`src/rtl/cacheline_req_sched.sv`:
```
// Request scheduler in front of the PLRU cacheline: FIFO of tagged lookups, per-domain
// way-partition table, domain-switch insertion. Optional stats via CACHELINE_SCHED_STATS_EN.
module cacheline_req_sched #(
  parameter int NUM_WAYS    = 8,
  parameter int ADDR_WIDTH  = 8,
  parameter int NUM_DOMAINS = 4,
  parameter int FIFO_DEPTH  = 4,
  localparam int DOM_W      = $clog2(NUM_DOMAINS)
) (
  input  logic                  clk,
  input  logic                  reset,
  input  logic                  req_valid,
  output logic                  req_ready,
  input  logic [DOM_W-1:0]      req_dom,
  input  logic [ADDR_WIDTH-1:0] req_addr,
  input  logic                  cfg_we,
  input  logic [DOM_W-1:0]      cfg_dom,
  input  logic [NUM_WAYS-1:0]   cfg_hitmap,
  output logic                  os_req,
  output logic [NUM_WAYS-1:0]   hitmap,
  output logic                  user_req,
  output logic [ADDR_WIDTH-1:0] addr,
  input  logic                  hit,
  output logic                  resp_valid,
  output logic                  resp_hit,
  output logic [ADDR_WIDTH-1:0] resp_addr,
  output logic                  busy
`ifdef CACHELINE_SCHED_STATS_EN
  ,
  output logic [15:0]           stat_hits,
  output logic [15:0]           stat_misses,
  output logic [15:0]           stat_switches
`endif
);

  localparam int PTR_W = $clog2(FIFO_DEPTH);
  localparam logic [PTR_W:0] FULL_CNT = (PTR_W+1)'(FIFO_DEPTH);

  typedef enum logic [1:0] {IDLE, SWITCH, LOOKUP} state_t;

  logic [DOM_W-1:0]      fifo_dom  [FIFO_DEPTH];
  logic [ADDR_WIDTH-1:0] fifo_addr [FIFO_DEPTH];
  logic [PTR_W-1:0]      wr_ptr, rd_ptr;
  logic [PTR_W:0]        count;
  logic                  full, empty, push, pop;
  logic [DOM_W-1:0]      head_dom;
  logic [ADDR_WIDTH-1:0] head_addr;

  logic [NUM_WAYS-1:0]   dom_tbl [NUM_DOMAINS];
  logic [DOM_W-1:0]      cur_dom;
  logic                  cur_valid;
  logic                  head_match;

  state_t state, next_state;

  assign full      = (count == FULL_CNT);
  assign empty     = (count == '0);
  assign req_ready = !full;
  assign push      = req_valid && !full;
  assign head_dom  = fifo_dom[rd_ptr];
  assign head_addr = fifo_addr[rd_ptr];
  assign head_match = cur_valid && (head_dom == cur_dom);

  // FIFO storage carries no reset; occupancy and pointers do
  always_ff @(posedge clk) begin
    if (push) begin
      fifo_dom[wr_ptr]  <= req_dom;
      fifo_addr[wr_ptr] <= req_addr;
    end
  end

  always_ff @(posedge clk) begin
    if (reset) begin
      wr_ptr <= '0;
      rd_ptr <= '0;
      count  <= '0;
    end else begin
      if (push) wr_ptr <= wr_ptr + 1'b1;
      if (pop)  rd_ptr <= rd_ptr + 1'b1;
      case ({push, pop})
        2'b10:   count <= count + 1'b1;
        2'b01:   count <= count - 1'b1;
        default: count <= count;
      endcase
    end
  end

  // State names the command being driven this cycle; the head is popped on entry to LOOKUP
  always_comb begin
    next_state = IDLE;
    case (state)
      SWITCH:  next_state = LOOKUP;
      default: begin
        if (empty)            next_state = IDLE;
        else if (!head_match) next_state = SWITCH;
        else                  next_state = LOOKUP;
      end
    endcase
  end

  assign pop = (next_state == LOOKUP);

  always_ff @(posedge clk) begin
    if (reset) state <= IDLE;
    else       state <= next_state;
  end

  always_ff @(posedge clk) begin
    if (reset) begin
      for (int i = 0; i < NUM_DOMAINS; i++) dom_tbl[i] <= '0;
      cur_dom   <= '0;
      cur_valid <= 1'b0;
    end else begin
      if (cfg_we) dom_tbl[cfg_dom] <= cfg_hitmap;
      if (next_state == SWITCH) begin
        cur_dom   <= head_dom;
        cur_valid <= !(cfg_we && (cfg_dom == head_dom));
      end else if (cfg_we && (cfg_dom == cur_dom)) begin
        cur_valid <= 1'b0;
      end
    end
  end

  // Command stage: registered outputs to the cacheline
  always_ff @(posedge clk) begin
    if (reset) begin
      os_req   <= 1'b0;
      hitmap   <= '0;
      user_req <= 1'b0;
      addr     <= '0;
    end else begin
      os_req   <= (next_state == SWITCH);
      hitmap   <= (next_state == SWITCH) ? dom_tbl[head_dom] : '0;
      user_req <= (next_state == LOOKUP);
      addr     <= (next_state == LOOKUP) ? head_addr : '0;
    end
  end

  // Response stage: one cycle behind the lookup command
  always_ff @(posedge clk) begin
    if (reset) begin
      resp_valid <= 1'b0;
      resp_addr  <= '0;
    end else begin
      resp_valid <= user_req;
      resp_addr  <= addr;
    end
  end

  assign resp_hit = resp_valid && hit;
  assign busy     = !empty || os_req || user_req || resp_valid;

`ifdef CACHELINE_SCHED_STATS_EN
  function automatic logic [15:0] sat_inc(input logic [15:0] v);
    return (v == 16'hFFFF) ? v : v + 16'd1;
  endfunction

  always_ff @(posedge clk) begin
    if (reset) begin
      stat_hits     <= '0;
      stat_misses   <= '0;
      stat_switches <= '0;
    end else begin
      if (resp_valid && resp_hit)  stat_hits     <= sat_inc(stat_hits);
      if (resp_valid && !resp_hit) stat_misses   <= sat_inc(stat_misses);
      if (os_req)                  stat_switches <= sat_inc(stat_switches);
    end
  end
`endif

endmodule

```
`config.mk`:
```
export PLATFORM = asap7
export DESIGN_NAME = cacheline_req_sched
export DESIGN_NICKNAME = d
export VERILOG_FILES = /design/src/rtl/cacheline_req_sched.sv
export SDC_FILE = /design/constraint.sdc
export NUM_CORES = 1
export LEC_CHECK = 0
export ABC_AREA = 1
export BUFFER_PORTS_ARGS = -buffer_cell BUFx4_ASAP7_75t_R
export CORE_UTILIZATION = 35
export CORNER = WC
export DETAILED_ROUTE_END_ITERATION = 12
export SETUP_SLACK_MARGIN = 20.0
export SLEW_MARGIN = 0
export SYNTH_ARGS = -nofsm -noshare
export SYNTH_HDL_FRONTEND = slang
export SYNTH_SLANG_ARGS = --single-unit
```
`constraint.sdc`:
```
# times in ps, capacitances in fF
create_clock -name clk -period 1140 [get_ports clk]
set_input_delay 0 -clock clk [delete_from_list [all_inputs] [get_ports clk]]
set_output_delay 0 -clock clk [all_outputs]
set_load 2 [all_outputs]
```
==> results of run 1 <==
per-layer routing:
layer | vias to the layer above | GRT usage, % | share of wire [%]
M1 | 2014 | - | -
M2 | 2571 | 15.0 | 44
M3 | 163 | 12.4 | 48
M4 | 49 | 1.49 | 4.9
M5 | 0 | 2.03 | 2.9
M6 | 0 | 0 | 0
M7 | - | 0 | 0
state kept, by name (all words and copies together) (netlist names), named ones only:
name and cells:
fifo_dom 8, cur_dom 2, cur_valid 1, resp_addr 8, dom_tbl 32, addr 8, hitmap 8, wr_ptr 2
rd_ptr 2, fifo_addr 32, state 2, count 3, resp_valid 1
cell type report:
type,instances,share of cell area [%]
multi-input cells,306,36.3
repair buffers,138,13.6
clock buffers,13,2.27
inverters,111,5.79
well taps,104,3.55
flip-flops and latches,111,37.9
clock inverters,2,0.495
worst max path at each step:
stage               startpoint  endpoint  slack [ps]  depth (start not counted)
floorplan             register  count[2]         666                         11
global placement      register  count[2]         557                         11
detailed placement    register   addr[2]         541                          8
CTS                   register   addr[3]         534                          8
global route          register  count[2]         506                         11
finish                register   addr[2]         532                          8
power breakdown:
part	leakage, nW	internal [W]	switching (W)
registers	307	0.000131	0.0000174
clock network	40.0	0.0000273	0.0000298
logic	704	0.0000725	0.0000650
metrics by stage:
step	cells	util (%)	power (W)	worst slack [ps]
floorplan	551	-	0.000263	666
global placement	691	39.0	0.000282	557
detailed placement	691	39.0	0.000284	541
CTS	785	43.1	0.000345	534
global route	785	43.1	0.000356	506
finish	785	43.1	0.000344	532
timing repair:
action	in CTS	in global routing
hold buffers	79	0
resized for setup	0	0
endpoints found under the hold margin	84	0
logic make-up after synthesis:
| family | after synthesis |
|---|---|
| AO/OA/AOI/OAI | 178 |
| buffers and inverters | 134 |
| AND/OR/NAND/NOR | 126 |
| flip-flops | 111 |
| XOR/XNOR | 2 |
placed cells by master (no fill, tap or decap), types with 10 or more instances in the layout:
cell	n
AND3x1	11
AO21x1	52
AO22x1	33
AOI21x1	17
BUFx2	86
BUFx4	63
DFFHQNx1	111
INVx1	108
NAND2x1	25
NOR2x1	62
OA211x2	10
OA21x2	52
OAI21x1	13
critical path: stages, from the launching register on:
cell	delay (ps)
DFFHQNx1	156
INVx3	43
NOR2x1	33
NOR2x2	31
NOR2x2	74
AO21x1	59
OAI21x1	44
AND3x1	91
OA21x2	50
==> summary.md, run 1 <==
| Metric | Value |
|---|---|
| Outcome | `finished, final reports clean` |
| Ranking of synthesized cells by area | `DFFHQNx1 (46%), NOR2x1 (7.7%), OA21x2 (7.6%)` |
| Distinct cells, synth | `26` |
| Fin crit period | `608 ps` |
| Compound-Gate Fraction of Synth Area | `27.2%` |
| Initial core utilization | `35.4%` |
| R2R cell count | `8` |
| Fin crit share | `53.3%` |
| Input/output buffers | `54` |
| WHS Path Cells | `3` |
| HPWL after DPL | `909 microns` |
| Peak Freq | `1.64 GHz` |
| Routed length per placed instance | `1.69 microns` |
| Commonest cells post-synth | `DFFHQNx1 (111), INVx1 (108), NOR2x1 (62)` |
| Min-Delay Path Class | `in2reg` |
| CP Class | `reg2reg` |
| Share of cells above drive strength 1 | `35.4%` |
| CP Capture Type | `register` |
| Routed wire length | `1330 microns` |
| Nets | `702` |
| Final clock skew | `8.15 ps` |
| Row count | `52` |
| Global-route wire length before repair | `2160 microns` |
| 1st-iter DRT viols | `92` |
| Worst Hold Launch | `cfg_dom[0]` |
| Worst slew pin tran | `208 ps` |
| CTS HTree Levels | `3` |
| Area delta synth->final | `21.8%` |
| # diodes | `0` |
| Max rail drop VDD | `0.934 mV` |
| Hold slack final | `4.82 ps` |
| WL M2 | `587 microns` |
| Total core area | `198 sq um` |
| Largest family of logic cells by synthesized area | `compound AO/OA/AOI/OAI gates` |
| Post-synth ARST share | `0%` |
| Yosys warns | `1` |
| CTS Buf Count | `9` |
| Final setup fails | `0` |
| Die area | `261 sq um` |
| Seq/Total Area, Yosys | `46.2%` |
| I/O pin total | `55` |
| Vias in the first global route | `4729` |
| Register-to-register setup slack | `532 ps` |
| Worst endpoint required time | `1218 ps` |
| Routability cong. | `0.546` |
| Root buffer cell | `BUFx4` |
| Slew margin rel. | `35.0%` |
| Setup TNS | `0 ps` |
| Area of the multi-input gates | `31.0 sq um` |
| Layout filler cell count | `966` |
| Gr usage total | `6.34%` |
| XOR/XNOR share of the synthesized area | `0.458%` |
| Hold endpoint | `dom_tbl[1][5]` |
| Routed wl M4 | `65 microns` |
| Clk slew on worst S/H paths | `50 ps` |
| Simple-gate share of the synthesized area | `16.6%` |
| Die W | `16.1 microns` |
| TritonCTS clock tree | `done` |
| Post-DRT Antenna Nets | `0` |
| Hold Fails Final Rpt | `0` |
| Max clock buf depth | `2` |
| Total area of sequential cells | `32.4 sq um` |
| Crit Path Max Fanout | `27` |
| Placed Area | `77.2 sq um` |
| FF-to-FF End | `addr[2]` |
| Die height | `16.1 microns` |
| Clock Latency Late Sink | `100 ps` |
| Via count | `4797` |
| Final instance area | `85.4 sq um` |
| Most common cell in the synthesized netlist | `DFFHQNx1` |
| Unrepaired setup endpoints after global routing | `no` |
| Gr ovfl total | `0` |
| Synth Area per Inst | `0.127 sq um` |
| Post-Syn Instances | `551` |
| Pre-antenna DRT Iters | `3` |
| Top cell type's share of synthesized area | `46.2%` |
| Num Clock Sinks | `111` |
| Most frequently used flop master after synthesis | `DFFHQNx1` |
| M3 WL | `637 microns` |
| Worst EP arrival | `686 ps` |
| Max-cap violations | `0` |
| Leak pwr | `1050 nW` |
| Syn Std Cell Area | `70.1 sq um` |
| Pins Over Slew Limit | `0` |
| Vias/cell | `6.11` |
| CP Launch Type | `register` |
| Post-CTS setup buffers | `0` |
| Yosys top cell by area | `DFFHQNx1` |
| Largest net degree at the start of global routing | `28` |
| Adder-cell area share of the yosys netlist | `0%` |
| DRC | `0` |
| Syn Nets | `576` |
| Synth Register Bits | `111` |
| Pwr Density | `4030 nW/um^2` |
Note: power is estimated with default switching activity, not from simulation.
==> inputs of run 2 (changes only) <==
==> constraint.sdc (replaced) <==
# times in ps, capacitances in fF
create_clock -name clk -period 622 [get_ports clk]
set_input_delay 0 -clock clk [delete_from_list [all_inputs] [get_ports clk]]
set_output_delay 0 -clock clk [all_outputs]
set_load 2 [all_outputs]
==> run 2 against run 1 <==
Count of clock-buffer cells in the layout down 1. Die area is the same. Clock power is 91% higher. Hold slack better by 0.17 ps. Critical path type unchanged. Sequential share of layout area fell by 0.058 points. Sequential power grew 82%. First-iteration DRC count increased by 30%. Via count decreased by 0.60%. Register-to-register slack worse by 450 ps. Largest power group unchanged. Sequential cell count stayed put. Worst setup slack worse by 450 ps.
==> summary.md, run 2 (synthesized netlist as in run 1, its figures left out) <==
| Metric | Value |
|---|---|
| Global-route wire length before repair | `2180 microns (+1.1%)` |
| Slew margin rel. | `10.8% (-24 points)` |
| Die area | `261 sq um (unchanged)` |
| Pwr Density | `7410 nW/um^2 (+84%)` |
| M3 WL | `595 microns (-6.6%)` |
| Routed wire length | `1310 microns (-1.4%)` |
| Max rail drop VDD | `1.87 mV (+100%)` |
| 1st-iter DRT viols | `120 (+30%)` |
| Post-DRT Antenna Nets | `0 (unchanged)` |
| Unrepaired setup endpoints after global routing | `no` |
| Routed wl M4 | `69 microns (+6.2%)` |
| Outcome | `finished, final reports clean` |
| Routability cong. | `0.535 (-2.0%)` |
| Leak pwr | `1050 nW (+0.40%)` |
| CP Class | `reg2reg` |
| Gr ovfl total | `0 (unchanged)` |
| Placed Area | `77.2 sq um (unchanged)` |
| Most frequent cells in the layout | `DFFHQNx1 (111), INVx1 (108), BUFx2 (84), BUFx4 (63), NOR2x1 (62)` |
| WL M2 | `604 microns (+2.9%)` |
| Clk slew on worst S/H paths | `47 ps (-3 ps)` |
| Routed length per placed instance | `1.67 microns (-1.4%)` |
| Largest regs | `dom_tbl x32, fifo_addr x32` |
| Final clock skew | `8.24 ps (+0.0898 ps)` |
| Input/output buffers | `54 (unchanged)` |
| Vias/cell | `6.07 (-0.60%)` |
| Max-cap violations | `0 (unchanged)` |
| Min-Delay Path Class | `in2reg` |
| Total area of sequential cells | `32.4 sq um (unchanged)` |
| TritonCTS clock tree | `done` |
| Hold Fails Final Rpt | `0 (unchanged)` |
| CTS HTree Levels | `3 (unchanged)` |
| I/O pin total | `55 (unchanged)` |
| Cts hold-fix bufs | `77 (-2.5%)` |
| Initial core utilization | `35.4% (unchanged)` |
| Vias in the first global route | `4665 (-1.4%)` |
| Gr usage total | `6.42% (+0.076 points)` |
| Area delta synth->final | `22.0%` |
| DRC | `0 (unchanged)` |
| Layout filler cell count | `963 (-0.31%)` |
| Pre-antenna DRT Iters | `4 (+1)` |
| Worst EP arrival | `622 ps (-64 ps)` |
| Worst endpoint required time | `699 ps (-519 ps)` |
| Area of the multi-input gates | `31.0 sq um (unchanged)` |
| Nets | `702 (unchanged)` |
| Most common cell after layout, fill and taps aside | `DFFHQNx1` |
| Clock Latency Late Sink | `100 ps (about the same)` |
| # diodes | `0 (unchanged)` |
| CP Launch Type | `register` |
| Final setup fails | `0 (unchanged)` |
| Die height | `16.1 microns (unchanged)` |
| Crit Path Max Fanout | `13 (-52%)` |
| Num Clock Sinks | `111 (unchanged)` |
| Row count | `52 (unchanged)` |
| Worst slew pin tran | `285 ps (+77.4 ps)` |
| Fin crit period | `544 ps (-63.8 ps)` |
| Share of cells above drive strength 1 | `35.4% (unchanged)` |
| Pins Over Slew Limit | `0 (unchanged)` |
| Via count | `4768 (-0.60%)` |
| HPWL after DPL | `911 microns (+0.25%)` |
| Peak Freq | `1.84 GHz (+12%)` |
| Setup TNS | `0 ps (unchanged)` |
| Post-CTS setup buffers | `0 (unchanged)` |
| Final instance area | `85.5 sq um (+0.15%)` |
| Post-CTS Resized | `0 (unchanged)` |
| Root buffer cell | `BUFx4` |
| Max clock buf depth | `2 (unchanged)` |
| Fin crit share | `87.5% (+34 points)` |
| Largest net degree at the start of global routing | `22 (-21%)` |
| Total core area | `198 sq um (unchanged)` |
| CTS Buf Count | `9 (unchanged)` |
| Die W | `16.1 microns (unchanged)` |
| CP Capture Type | `register` |
## run 2: cell types whose count changed in the layout (fill, tap and decap cells not counted)
cell | previous run | this run
CKINVDCx8 | 0 | 1
CKINVDCx6p67 | 1 | 0
INVx5 | 0 | 1
BUFx10 | 0 | 1
BUFx2 | 86 | 84
## run 2: per-stage QoR
stage | total power (W) | setup WS [ps] | std cells | hold WS (ps) | utilization, %
5_1_grt | 0.000657 | 52.5 | 785 | 2.47 | 43.2
3_3_place_gp | 0.000518 | 95.9 | 691 | 53.0 | 39.0
3_5_place_dp | 0.000520 | 84.7 | 691 | 53.3 | 39.0
4_1_cts | 0.000635 | 77.4 | 783 | 0.699 | 43.1
6_report | 0.000633 | 77.6 | 785 | 4.99 | 43.2
2_1_floorplan | 0.000481 | 148 | 551 | 11.5 | -
## run 2: layer usage
metal  track usage, %  share of wire [%]
M6                  0                  0
M3               12.3                 45
M5               2.01                3.1
M4               1.64                5.3
M2               15.4                 46
M7                  0                  0
## run 2: where the power goes
group          switching [W]  total (W)  internal [W]
Sequential         0.0000307   0.000270      0.000239
Combinational       0.000120   0.000253      0.000132
Clock              0.0000557   0.000109     0.0000538
Total               0.000207   0.000633      0.000426
## run 2: final cells by class
class / instances / area share, %
clock buffers: 12 / 2.34
clock inverters: 3 / 0.580
inverters: 111 / 5.78
multi-input cells: 306 / 36.3
flip-flops and latches: 111 / 37.9
well taps: 104 / 3.55
repair buffers: 138 / 13.6
## run 2: final timing paths
| path | startpoint | endpoint | slack (ps) | cells past startpoint |
|---|---|---|---|---|
| min | reset | count[1] | 5 | 5 |
| min reg2reg | addr[7] | resp_addr[7] | 80 | 1 |
| max reg2reg | register | addr[7] | 78 | 8 |
| max | register | addr[7] | 78 | 8 |
## run 2: critical path, stage by stage (launching register included)
cell and delay (ps):
DFFHQNx1 136, INVx3 38, NOR2x1 32, NOR2x2 31, NOR2x2 48, AO21x1 49
OAI21x1 43, AND3x1 93, OA21x2 51
==> inputs of run 3 (changes only) <==
--- a/config.mk
+++ b/config.mk
@@ -6,10 +6,11 @@
 export NUM_CORES = 1
 export LEC_CHECK = 0
 export ABC_AREA = 1
-export BUFFER_PORTS_ARGS = -buffer_cell BUFx4_ASAP7_75t_R
-export CORE_UTILIZATION = 35
+export BUFFER_PORTS_ARGS = -buffer_cell BUFx2_ASAP7_75t_R
+export CORE_UTILIZATION = 50
 export CORNER = WC
 export DETAILED_ROUTE_END_ITERATION = 12
+export PLACE_DENSITY = 0.71
 export SETUP_SLACK_MARGIN = 20.0
 export SLEW_MARGIN = 0
 export SYNTH_ARGS = -nofsm -noshare
==> run 3 against run 2 <==
Register-to-register slack better by 18 ps. First-iteration DRC count shrank 37%. Global-route usage increased by 2.1 points. Final cell count fell by 1.5%. Critical path depth increased by 3. Clock power is 7% lower. Core utilization is 18 points higher. Sequential cell count is the same. Hold slack better by 2.5 ps.
==> summary.md, run 3 (synthesized netlist as in run 1, its figures left out) <==
| Metric | Value |
|---|---|
| Outcome | `finished, final reports clean` |
| Pins Over Slew Limit | `0 (unchanged)` |
| Worst slew pin tran | `283 ps (-2.16 ps)` |
| Hold Fails Final Rpt | `0 (unchanged)` |
| Max-cap violations | `0 (unchanged)` |
| Layout filler cell count | `718 (-25%)` |
| Unrepaired setup endpoints after global routing | `no` |
| Crit Path Max Fanout | `11 (-2)` |
| Nets | `707 (+0.71%)` |
| Worst endpoint required time | `704 ps (+5 ps)` |
| CP Capture Type | `register` |
| Clock Latency Late Sink | `101 ps (about the same)` |
| DRC | `0 (unchanged)` |
| Largest net degree at the start of global routing | `25 (+14%)` |
| Area delta synth->final | `19.2%` |
| 1st-iter DRT viols | `76 (-37%)` |
| Total power | `0.000619 W (-2.3%)` |
| Routed length per placed instance | `1.63 microns (-2.2%)` |
| CTS Buf Count | `9 (unchanged)` |
| Gr usage total | `8.49% (+2.1 points)` |
| Min-Delay Path Class | `in2reg` |
| TritonCTS clock tree | `done` |
| Most frequent cells in the layout | `BUFx2 (143), DFFHQNx1 (111), INVx1 (108), NOR2x1 (62)` |
| Slew margin rel. | `11.5% (+0.68 points)` |
| Num Clock Sinks | `111 (unchanged)` |
| # diodes | `0 (unchanged)` |
| I/O pin total | `55 (unchanged)` |
| Share of cells above drive strength 1 | `36.0% (+0.56 points)` |
| Global-route wire length before repair | `2120 microns (-2.7%)` |
| Clk slew on worst S/H paths | `50 ps (+4 ps)` |
| Vias in the first global route | `4656 (-0.19%)` |
| Post-DRT Antenna Nets | `0 (unchanged)` |
| Root buffer cell | `BUFx4` |
| Worst EP arrival | `609 ps (-13 ps)` |
| CP Class | `reg2reg` |
| CTS HTree Levels | `3 (unchanged)` |
| Fin crit period | `527 ps (-17.6 ps)` |
| Max rail drop VDD | `3.22 mV (+72%)` |
| Routability cong. | `0.552 (+3.2%)` |
| CP Launch Type | `register` |
| Initial core utilization | `51.3% (+16 points)` |
| Die height | `13.8 microns (-14%)` |
| Row count | `43 (-17%)` |
| Gr ovfl total | `0 (unchanged)` |
| HPWL after DPL | `866 microns (-4.9%)` |
| Pwr Density | `7400 nW/um^2 (about the same)` |
| Pre-antenna DRT Iters | `3 (-1)` |
| Die area | `191 sq um (-27%)` |
| Max clock buf depth | `2 (unchanged)` |
| Setup TNS | `0 ps (unchanged)` |
| Most common cell after layout, fill and taps aside | `BUFx2` |
| Total core area | `137 sq um (-31%)` |
| Die W | `13.8 microns (-14%)` |
| Vias/cell | `6.17 (+1.6%)` |
| Largest regs | `dom_tbl x32, fifo_addr x32` |
| Routed wire length | `1260 microns (-3.7%)` |
| Leak pwr | `986 nW (-6.6%)` |
| Input/output buffers | `54 (unchanged)` |
| Final clock skew | `9.04 ps (+0.796 ps)` |
| Via count | `4771 (+0.063%)` |
| Fin crit share | `84.7% (-2.8 points)` |
| Final setup fails | `0 (unchanged)` |
| Peak Freq | `1.90 GHz (+3.3%)` |
-- run 3: final timing paths --
check	startpoint	end	slack (ps)	cells after the start
worst max register to register	register	count[0]	95	11
worst min register to register	addr[4]	resp_addr[4]	75	1
worst min-delay path	req_addr[4]	fifo_addr[3][4]	7	5
worst max-delay path	register	count[0]	95	11
-- run 3: per-layer routing --
| layer | part of all wire, % | wire [microns] | GRT usage [%] |
|---|---|---|---|
| M3 | 50 | 635 | 17.8 |
| M5 | 2.4 | 30 | 1.91 |
| M2 | 40 | 506 | 18.4 |
| M4 | 7.2 | 91 | 3.05 |
| M6 | 0 | 0 | 0 |
| M7 | 0 | 0 | 0 |
-- run 3: cell type report --
type	count	area [sq um]	share of cell area, %
Inverter	111	4.94	5.92
Timing Repair Buffer	143	10.4	12.5
Clock buffer	11	1.56	1.87
Clock inverter	5	0.744	0.890
Tap cell	86	2.51	3.00
Sequential cell	111	32.4	38.7
Multi-Input combinational cell	306	31.0	37.1
-- run 3: timing repair --
item                      in CTS  in global routing
hold buffers                  84                  0
setup buffers                  0                  0
resized for setup              0                  0
hold endpoints to repair      85                  0
-- run 3: critical path: stages (launching register included) --
cell and delay [ps]:
DFFHQNx1 135, INVx3 36, NOR2x1 23, NOR2x1 27, NOR2x1 65, AOI21x1 32, NAND3x1 34, AOI21x1 31
NAND2x1 45, NAND2x2 24, OR2x2 39, AOI21x1 17
-- run 3: stage by stage --
stage	util [%]	cells	setup WS [ps]	hold slack (ps)	cell area [sq um]
CTS	61.1	773	95.8	3.99	83.6
finish	61.1	773	95.2	7.45	83.6
floorplan	-	551	148	11.5	70.1
detailed placement	55.0	673	101	43.3	75.1
global route	61.1	773	72.7	0.672	83.6
global placement	55.0	673	108	42.8	75.1
-- run 3: power by group --
group          total [W]  switching [W]  leakage, nW  internal (W)
logic           0.000248       0.000120          640      0.000127
registers       0.000270      0.0000307          307      0.000239
clock network   0.000101      0.0000575         38.3     0.0000430
total           0.000619       0.000208          986      0.000410
